<file path="config.mk">
export PLATFORM = ihp-sg13g2
export DESIGN_NAME = ram_sync_dp
export DESIGN_NICKNAME = d
export VERILOG_FILES = /design/src/rtl/ram_sync_dp.sv
export SDC_FILE = /design/constraint.sdc
export NUM_CORES = 1
export LEC_CHECK = 0
export BUFFER_PORTS_ARGS = -buffer_cell sg13g2_buf_2
export CAP_MARGIN = 20
export CORE_MARGIN = 20
export CORE_UTILIZATION = 47
export DETAILED_ROUTE_END_ITERATION = 8
export PLACE_DENSITY = 0.66
export SETUP_SLACK_MARGIN = 0.02
export SYNTH_ARGS = -nofsm -noshare
export SYNTH_HDL_FRONTEND = slang
export SYNTH_SLANG_ARGS = --single-unit
</file>
<file path="constraint.sdc">
create_clock -name clk -period 3.8 [get_ports clk]
set_input_delay 0.19 -clock clk [delete_from_list [all_inputs] [get_ports clk]]
set_output_delay 0.19 -clock clk [all_outputs]
set_load 0.01 [all_outputs]
</file>
<file path="src/rtl/ram_sync_dp.sv">
// Synchronous single-write-port RAM shared by a CPU port, a handshaked loader port
// and a hardware clear sweep; registered write-first read with a valid pulse.
module ram_sync_dp #(
   parameter int               DATA_W    = 8,
   parameter int               ADDR_W    = 4,
   parameter int               DEPTH     = (1 << ADDR_W),
   parameter logic [DATA_W-1:0] CLEAR_VAL = {DATA_W{1'b0}}
) (
   input  logic              clk,
   input  logic              rst_n,
   input  logic [ADDR_W-1:0] cpu_addr,
   input  logic [DATA_W-1:0] cpu_wdata,
   input  logic              cpu_we,
   input  logic              cpu_re,
   output logic [DATA_W-1:0] cpu_rdata,
   output logic              cpu_rvalid,
   output logic              cpu_stall,
   input  logic [ADDR_W-1:0] ld_addr,
   input  logic [DATA_W-1:0] ld_wdata,
   input  logic              ld_req,
   output logic              ld_ack,
   input  logic              clr_start,
   output logic              busy
);

   localparam logic [ADDR_W:0]   DEPTH_W   = (ADDR_W+1)'(DEPTH);
   localparam logic [ADDR_W-1:0] LAST_ADDR = ADDR_W'(DEPTH - 1);

   typedef enum logic {S_IDLE = 1'b0, S_CLEAR = 1'b1} state_t;

   state_t            r_state, w_state_next;
   logic [ADDR_W-1:0] r_cnt, w_cnt_next;
   logic [DATA_W-1:0] r_mem [DEPTH];
   logic [DATA_W-1:0] r_rdata;
   logic              r_rvalid;
   logic              r_ld_ack;

   logic              w_idle;
   logic              w_cpu_in_range, w_ld_in_range;
   logic              w_cpu_wr, w_ld_commit, w_ld_wr;
   logic              w_we;
   logic [ADDR_W-1:0] w_waddr;
   logic [DATA_W-1:0] w_wdata;
   logic [DATA_W-1:0] w_rd_data;

   assign w_idle         = (r_state == S_IDLE);
   assign w_cpu_in_range = ({1'b0, cpu_addr} < DEPTH_W);
   assign w_ld_in_range  = ({1'b0, ld_addr} < DEPTH_W);

   // The loader is held off in its ack cycle (one word per two cycles) and on the
   // cycle a sweep is launched, so its ack never lands inside the sweep.
   assign w_cpu_wr    = w_idle & cpu_we & w_cpu_in_range;
   assign w_ld_commit = w_idle & ld_req & ~cpu_we & ~r_ld_ack & ~clr_start;
   assign w_ld_wr     = w_ld_commit & w_ld_in_range;

   always_comb begin
      w_we    = 1'b0;
      w_waddr = r_cnt;
      w_wdata = CLEAR_VAL;
      if (!w_idle) begin
         w_we = 1'b1;
      end else if (w_cpu_wr) begin
         w_we    = 1'b1;
         w_waddr = cpu_addr;
         w_wdata = cpu_wdata;
      end else if (w_ld_wr) begin
         w_we    = 1'b1;
         w_waddr = ld_addr;
         w_wdata = ld_wdata;
      end
   end

   // Write-first: a read hitting this cycle's write address sees the new word.
   always_comb begin
      w_rd_data = '0;
      if (w_cpu_in_range) begin
         if (w_we && (w_waddr == cpu_addr)) w_rd_data = w_wdata;
         else                               w_rd_data = r_mem[cpu_addr];
      end
   end

   always_comb begin
      w_state_next = r_state;
      w_cnt_next   = r_cnt;
      case (r_state)
         S_IDLE: begin
            if (clr_start) begin
               w_state_next = S_CLEAR;
               w_cnt_next   = '0;
            end
         end
         S_CLEAR: begin
            if (r_cnt == LAST_ADDR) begin
               w_state_next = S_IDLE;
               w_cnt_next   = '0;
            end else begin
               w_cnt_next = r_cnt + 1'b1;
            end
         end
         default: begin
            w_state_next = S_IDLE;
            w_cnt_next   = '0;
         end
      endcase
   end

   always_ff @(posedge clk) begin
      if (w_we) r_mem[w_waddr] <= w_wdata;
   end

   always_ff @(posedge clk or negedge rst_n) begin
      if (!rst_n) begin
         r_state  <= S_IDLE;
         r_cnt    <= '0;
         r_rdata  <= '0;
         r_rvalid <= 1'b0;
         r_ld_ack <= 1'b0;
      end else begin
         r_state  <= w_state_next;
         r_cnt    <= w_cnt_next;
         r_rvalid <= w_idle & cpu_re;
         r_ld_ack <= w_ld_commit;
         if (w_idle && cpu_re) r_rdata <= w_rd_data;
      end
   end

   assign cpu_rdata  = r_rdata;
   assign cpu_rvalid = r_rvalid;
   assign ld_ack     = r_ld_ack;
   assign busy       = ~w_idle;
   assign cpu_stall  = ~w_idle;

endmodule

</file>
==> run_results.csv, run 1 <==
group,metric,value,unit
cts,clock_path_buffers,3,
final_layout,multi_input_area,5180,µm²
cts,root_buffer,"buf_8",
yosys,synth_cell_types,33,
critical_path,critPathMaxFanout,8,
run_status,violations,"fanout limit",
placement,gp_congestion,0.529,
placement,dp.cells,679,
final_layout,fin_area,15400,µm²
placement,hpwl,16900,µm
final_layout,final_cells,743,
power_and_ir_drop,intPower,0.00457,W
detailed_routing,drc,0,
cts,clk_pin_slew,30,ps
global_route,first_global_vias,5020,
detailed_routing,via_per_inst,6.14,
global_route,use_metal3,13.0,%
timing,drv_fanout,1,
final_layout,layout_commonest_cell,"dfrbpq_1",
yosys,syn_area,12800,µm²
power_and_ir_drop,design_power_total,0.00577,W
yosys,ys_seq_area_share,54.9,%
power_and_ir_drop,p_per_area,375,nW/µm²
power_and_ir_drop,seq_power_share,49.4,%
global_route,grt_max_degree,17,
die,io_pins,42,
critical_path,timing_worst_setup_path_type,"register to register",
yosys,yosysWarnings,1,
critical_path,start_kind,"register",
final_layout,fill_cells,1274,
global_route,antenna_found_initial,0,
final_layout,drive_above_1_share,12.5,%
run_status,status,"finished, violations left",
detailed_routing,drt-initial-drc-count,188,
timing,rsz0062_at_grt,"false",
detailed_routing,wire_per_inst,30.8,µm
global_route,grtUsageTotal,7.43,%
cts,cts_tree,"done",
timing,drv_slew,0,
final_layout,layout.area.seq,7010,µm²
timing,clock_skew,9.14,ps
power_and_ir_drop,ir_drop,3.39,mV
timing,clock.fmax,426,MHz
power_and_ir_drop,power_frac_comb,19.2,%
cts,insertion_delay,370,ps
timing,hold_violations,0,
cts,numCtsBuffers,49,
final_layout,diodes,0,
flow_run,max_cap_violations,0,
global_route,use_metal4,0.116,%
critical_path,end_kind,"register",
power_and_ir_drop,switchingPower,0.00120,W
final_layout,mostFrequentLayoutCells,"143 x dfrbpq_1, 130 x mux2_1, 128 x tiehi, 41 x buf_2, 39 x buf_1",
timing,tightest_slew,974,ps
die,fp.dieArea,42000,µm²
critical_path,worstPathArrival,2590,ps
die,initial_utilization,48.8,%
power_and_ir_drop,p_leak,780,nW
yosys,synth_area_per_cell,24.0,µm²
yosys,ys_seq_elements,143,
detailed_routing,drt_first_pass_iters,4,
power_and_ir_drop,switching_share,20.9,%
die,die_height,205,µm
cts,cts_max_level,5,
detailed_routing,vias,4561,
global_route,grt_overflow,0,
cts,cts_hold_buf,0,
critical_path,max_stage_delay,790,ps
power_and_ir_drop,pwr-share-clk,31.3,%
placement,placed_cell_area,13800,µm²
die,die_width,205,µm
global_route,use_metal2,17.0,%
die,coreArea,26100,µm²
cts,cts_resized,0,
cts,cts_setup_buffers,0,
detailed_routing,postRouteAntennaNets,0,
global_route,grt_most_used_layer,"Metal2",
timing,slew_headroom,61.1,%
die,rows,42,
global_route,grt_pass1_wl,35400,µm
cts,cts_sinks,143,
critical_path,cp_common_cell,"nand3b_1",
placement,io_buffers,41,
timing,final.period_utilization,61.7,%
timing,tns,0,ps
critical_path,path_cells,"nor2_2 -> nand3b_1 -> inv_4 -> a221oi_1 -> nand3b_1 -> nor3_1 -> mux2_1",
yosys,syn_inst,533,
final_layout,nets,760,
critical_path,slowest_stage,"nor3_1",
final_layout,area_delta_synth_final,20.7,%
timing,period_minus_slack,2350,ps
detailed_routing,drt-total-wl,22900,µm
worst_hold_path,hp-class,"input port to async pin",
critical_path,worstPathRequired,4040,ps
die,taps,0,
timing,setup_viol,0,
flip-flops by register name, summed over array words and instances, names as in the netlist:
name / cells
r_mem: 128
cpu_rdata: 8
r_cnt: 4
cpu_rvalid: 1
ld_ack: 1
r_state: 1
Yosys cell counts:
master,instances,area [µm²]
dfrbpq_1,143,7010
mux2_1,130,2360
buf_1,42,305
mux4_1,32,1220
a22oi_1,30,325
and2_1,19,172
a21o_1,14,178
nor3_1,14,127
buf_2,13,118
o21ai_1,10,90.7
a21oi_1,9,81.6
nor2b_1,9,81.6
inv_1,8,43.5
nand3_1,8,72.6
nand2_1,7,50.8
nor2_1,6,43.5
buf_4,5,72.6
xnor2_1,5,72.6
nand2b_1,4,36.3
or2_1,4,36.3
xor2_1,4,58.1
a221oi_1,2,29.0
and3_1,2,25.4
nand3b_1,2,25.4
nor4_1,2,21.8
or3_1,2,25.4
buf_8,1,23.6
inv_4,1,10.9
nand4_1,1,10.9
nor2_2,1,10.9
nor2b_2,1,12.7
or4_1,1,14.5
tiehi,1,7.26
per-layer routing:
metal   up-vias  share of wire, %  routed length [µm]
Metal1     2366                 -                   -
Metal2     2119                48               10900
Metal3       76                50               11400
Metal4        0               2.8                 632
Metal5        -                 0                   0
layout make-up:
cell class,instances,area share (%)
Tie cell,128,6.03
Clock buffer,49,9.76
Clock inverter,15,0.530
Sequential cell,143,45.5
Timing Repair Buffer,80,4.25
Inverter,9,0.353
Multi-Input combinational cell,319,33.6
through the flow:
step	util [%]	worst slack, ps	hold slack [ps]
3_5_place_dp	52.9	1450	310
6_report	59.0	1450	82.2
5_1_grt	59.0	1180	77.3
4_1_cts	59.0	1400	86.4
2_1_floorplan	-	2340	287
3_3_place_gp	52.9	1500	308
path summary, 6_finish.rpt:
kind	slack, ps	start	endpoint	depth (start not counted)
max in group asynchronous	3430	rst_n	cpu_rdata[3]$_DFFE_PN0P_	2
setup / recovery	1450	r_state$_DFF_PN0_	r_mem[6][6]$_DFFE_PP_	7
hold reg to reg	310	r_mem[2][6]$_DFFE_PP_	r_mem[2][6]$_DFFE_PP_	1
hold / removal	80	rst_n	ld_ack$_DFF_PN0_	1
min in group clk	120	cpu_we	ld_ack$_DFF_PN0_	3
setup reg to reg	1450	r_state$_DFF_PN0_	r_mem[6][6]$_DFFE_PP_	7
kinds of logic after synthesis:
group                  after synthesis  share of synthesized area, %
multiplexers                       162                          28.0
AND/OR/NAND/NOR                     83                          6.01
flip-flops                         143                          54.9
other                                1                        0.0568
buffers and inverters               70                          4.49
XOR/XNOR                             9                          1.02
AO/OA/AOI/OAI                       65                          5.52
power by group through the flow:
stage          Combinational, W  Sequential, W  Clock, W
2_1_floorplan          0.000900        0.00280         0
3_3_place_gp            0.00109        0.00286         0
3_5_place_dp            0.00111        0.00287         0
4_1_cts                 0.00112        0.00286   0.00182
5_1_grt                 0.00121        0.00289   0.00189
6_report                0.00111        0.00285   0.00181
critical path, delay by kind of cell (launching register included):
| kind | cells | cell delay, ps |
|---|---|---|
| compound gates | 1 | 190 |
| buf+inv | 1 | 80 |
| flops | 1 | 240 |
| mux | 1 | 310 |
| simple gates | 4 | 1410 |
Note: power is estimated with default switching activity, not from simulation.
==> inputs of run 2 (changes only) <==
Settings changed: ABC_AREA set to 1.
Clock period 3.8 ns to 2.3 ns, I/O delays scaled along.
==> run_results.csv, run 2 <==
group,metric,value,unit
yosys,syn_area,13100,µm²
final_layout,final_cells,1125,
detailed_routing,wire_per_inst,23.4,µm
global_route,antenna_found_initial,0,
critical_path,end_kind,"register",
critical_path,cp-startpoint,"r_state$_DFF_PN0_",
cts,root_buffer,"buf_8",
cts,cts_resized,0,
cts,numCtsBuffers,49,
global_route,grt_pass1_wl,40800,µm
detailed_routing,drt-initial-drc-count,285,
yosys,synth-simple-area-share,18.0,%
detailed_routing,postRouteAntennaNets,0,
cts,insertion_delay,370,ps
critical_path,r2r-start,"r_state$_DFF_PN0_",
detailed_routing,drt-total-wl,26300,µm
yosys,synth_mux_area_share,0,%
critical_path,start_kind,"register",
die,fp.dieArea,42800,µm²
run_status,status,"finished, violations left",
critical_path,worst_r2r_endpoint,"r_mem[11][3]$_DFFE_PP_",
yosys,ys_seq_area_share,53.6,%
worst_hold_path,hold_depth,4,
final_layout,regMostFlops,"r_mem",
final_layout,nets,1142,
final_layout,largest_register_ffs,128,
cts,clk_pin_slew,30,ps
detailed_routing,wl_metal4,673,µm
global_route,grt_overflow,0,
yosys,synthFlopType,"dfrbpq_1",
yosys,synth_common_cells,"211 x o21ai_1, 177 x nand2_1, 143 x dfrbpq_1",
cts,cts_sinks,143,
final_layout,mostFrequentLayoutCells,"211 x o21ai_1, 177 x nand2_1, 143 x dfrbpq_1, 128 x tiehi, 91 x buf_1",
detailed_routing,drt_first_pass_iters,5,
final_layout,drive_above_1_share,11.8,%
placement,io_buffers,41,
die,die_height,207,µm
timing,drv_slew,0,
worst_hold_path,hold_end,"ld_ack$_DFF_PN0_",
detailed_routing,vias,6331,
detailed_routing,drc,0,
final_layout,layout_commonest_cell,"o21ai_1",
flow_run,max_cap_violations,0,
die,initial_utilization,48.3,%
placement,hpwl,19900,µm
critical_path,r2r_slack,420,ps
global_route,first_global_vias,6279,
timing,final.period_utilization,81.6,%
die,taps,0,
worst_hold_path,min_from,"cpu_we",
critical_path,worstPathArrival,2100,ps
placement,gp_congestion,0.459,
critical_path,timing_worst_setup_path_type,"register to register",
yosys,synth_area_per_cell,15.2,µm²
timing,tightest_slew,294,ps
timing,hold_violations,0,
yosys,synth_largest_area_cell,"dfrbpq_1",
die,coreArea,27100,µm²
power_and_ir_drop,ir_drop,17.6,mV
die,rows,43,
final_layout,fill_cells,1462,
global_route,grt_max_degree,17,
timing,rsz0062_at_grt,"false",
cts,cts_max_level,5,
final_layout,multi_input_area,4990,µm²
cts,clock_path_buffers,3,
yosys,yosys.cell_count.top_type,"o21ai_1",
timing,tns,0,ps
placement,placed_cell_area,14400,µm²
yosys,ys_seq_elements,143,
timing,setup_viol,0,
yosys,synth-compound-area-share,20.2,%
yosys,syn_inst,860,
final_layout,layout.area.seq,7010,µm²
worst_hold_path,hp-class,"input port to register",
critical_path,critPathMaxFanout,7,
timing,drv_fanout,1,
final_layout,fin_area,16000,µm²
cts,cts_setup_buffers,0,
placement,dp.cells,1057,
detailed_routing,wl_metal3,11500,µm
die,io_pins,42,
yosys,synth_comb_area_leader,"compound AO/OA/AOI/OAI gates",
critical_path,worstPathRequired,2530,ps
global_route,grtUsageTotal,8.36,%
die,die_width,207,µm
power_and_ir_drop,p_leak,777,nW
detailed_routing,via_per_inst,5.63,
critical_path,worstRegToRegCells,9,
timing,slew_headroom,88.3,%
final_layout,diodes,0,
yosys,synth_cell_types,22,
yosys,synth_top_area_share,53.6,%
detailed_routing,drt-metal2-wl,14100,µm
yosys,synth_xor_area_share,0,%
timing,clock_skew,6.15,ps
power_and_ir_drop,p_per_area,591,nW/µm²
run_status,violations,"fanout limit",
cts,cts_tree,"done",
timing,clock.fmax,533,MHz
final_layout,area_delta_synth_final,22.6,%
yosys,synthTopCellsByArea,"dfrbpq_1 54%, o21ai_1 15%, nand2_1 9.8%",
yosys,yosysWarnings,1,
power_and_ir_drop,design_power_total,0.00948,W
timing,period_minus_slack,1880,ps
-- run 2: area by class of cell --
type	instances	area share [%]
Multi-Input combinational cell	576	31.1
Clock inverter	15	0.509
Inverter	77	2.67
Clock buffer	49	9.38
Tie cell	128	5.79
Timing Repair Buffer	137	6.90
Sequential cell	143	43.7
-- run 2: worst max-delay path, stage by stage, from the launching register on --
cell,delay (ps)
dfrbpq_1,240
nor2_2,130
nand3_1,270
o21ai_1,250
a21oi_2,100
nand2b_2,140
nor2_2,150
nand2_2,160
buf_1,170
o21ai_1,130
-- run 2: worst max-delay path by stage --
stage | end
after global placement | r_mem[11][3]$_DFFE_PP_
after CTS | r_mem[11][3]$_DFFE_PP_
after floorplan | r_mem[13][7]$_DFFE_PP_
after detailed placement | r_mem[11][3]$_DFFE_PP_
after global routing | r_mem[11][3]$_DFFE_PP_
final | r_mem[11][3]$_DFFE_PP_
-- run 2: cells by family (layout without fill, tap and decap cells) --
group	Yosys count	count (layout)
and+or+nand+nor	289	289
AOI/OAI and AO/OA	287	287
other	1	128
buffers and inverters	140	278
DFF	143	143
-- run 2: metrics by stage --
| step | hold WS [ps] | util [%] | setup WS [ps] |
|---|---|---|---|
| detailed placement | 281 | 53.2 | 489 |
| global placement | 278 | 53.2 | 532 |
| floorplan | 212 | - | 902 |
| CTS | 10.2 | 59.3 | 461 |
| finish | 36.4 | 59.3 | 423 |
| global route | 27.3 | 59.3 | 243 |
-- run 2: power breakdown --
| part | total [W] | internal [W] | switching [W] |
|---|---|---|---|
| sequential | 0.00485 | 0.00455 | 0.000299 |
| clock | 0.00299 | 0.00208 | 0.000912 |
| combinational | 0.00164 | 0.000556 | 0.00108 |
-- run 2: routing by layer --
| layer | GRT usage, % | share of wire [%] |
|---|---|---|
| Metal2 | 20.6 | 54 |
| Metal3 | 13.5 | 44 |
| Metal4 | 0.105 | 2.6 |
| Metal5 | 0 | 0 |
-- run 2: timing repair --
item | 4_1_cts | 5_1_grt
hold buffers | 4 | 0
endpoints found under the setup margin | 0 | 0
hold endpoints to repair | 9 | 0
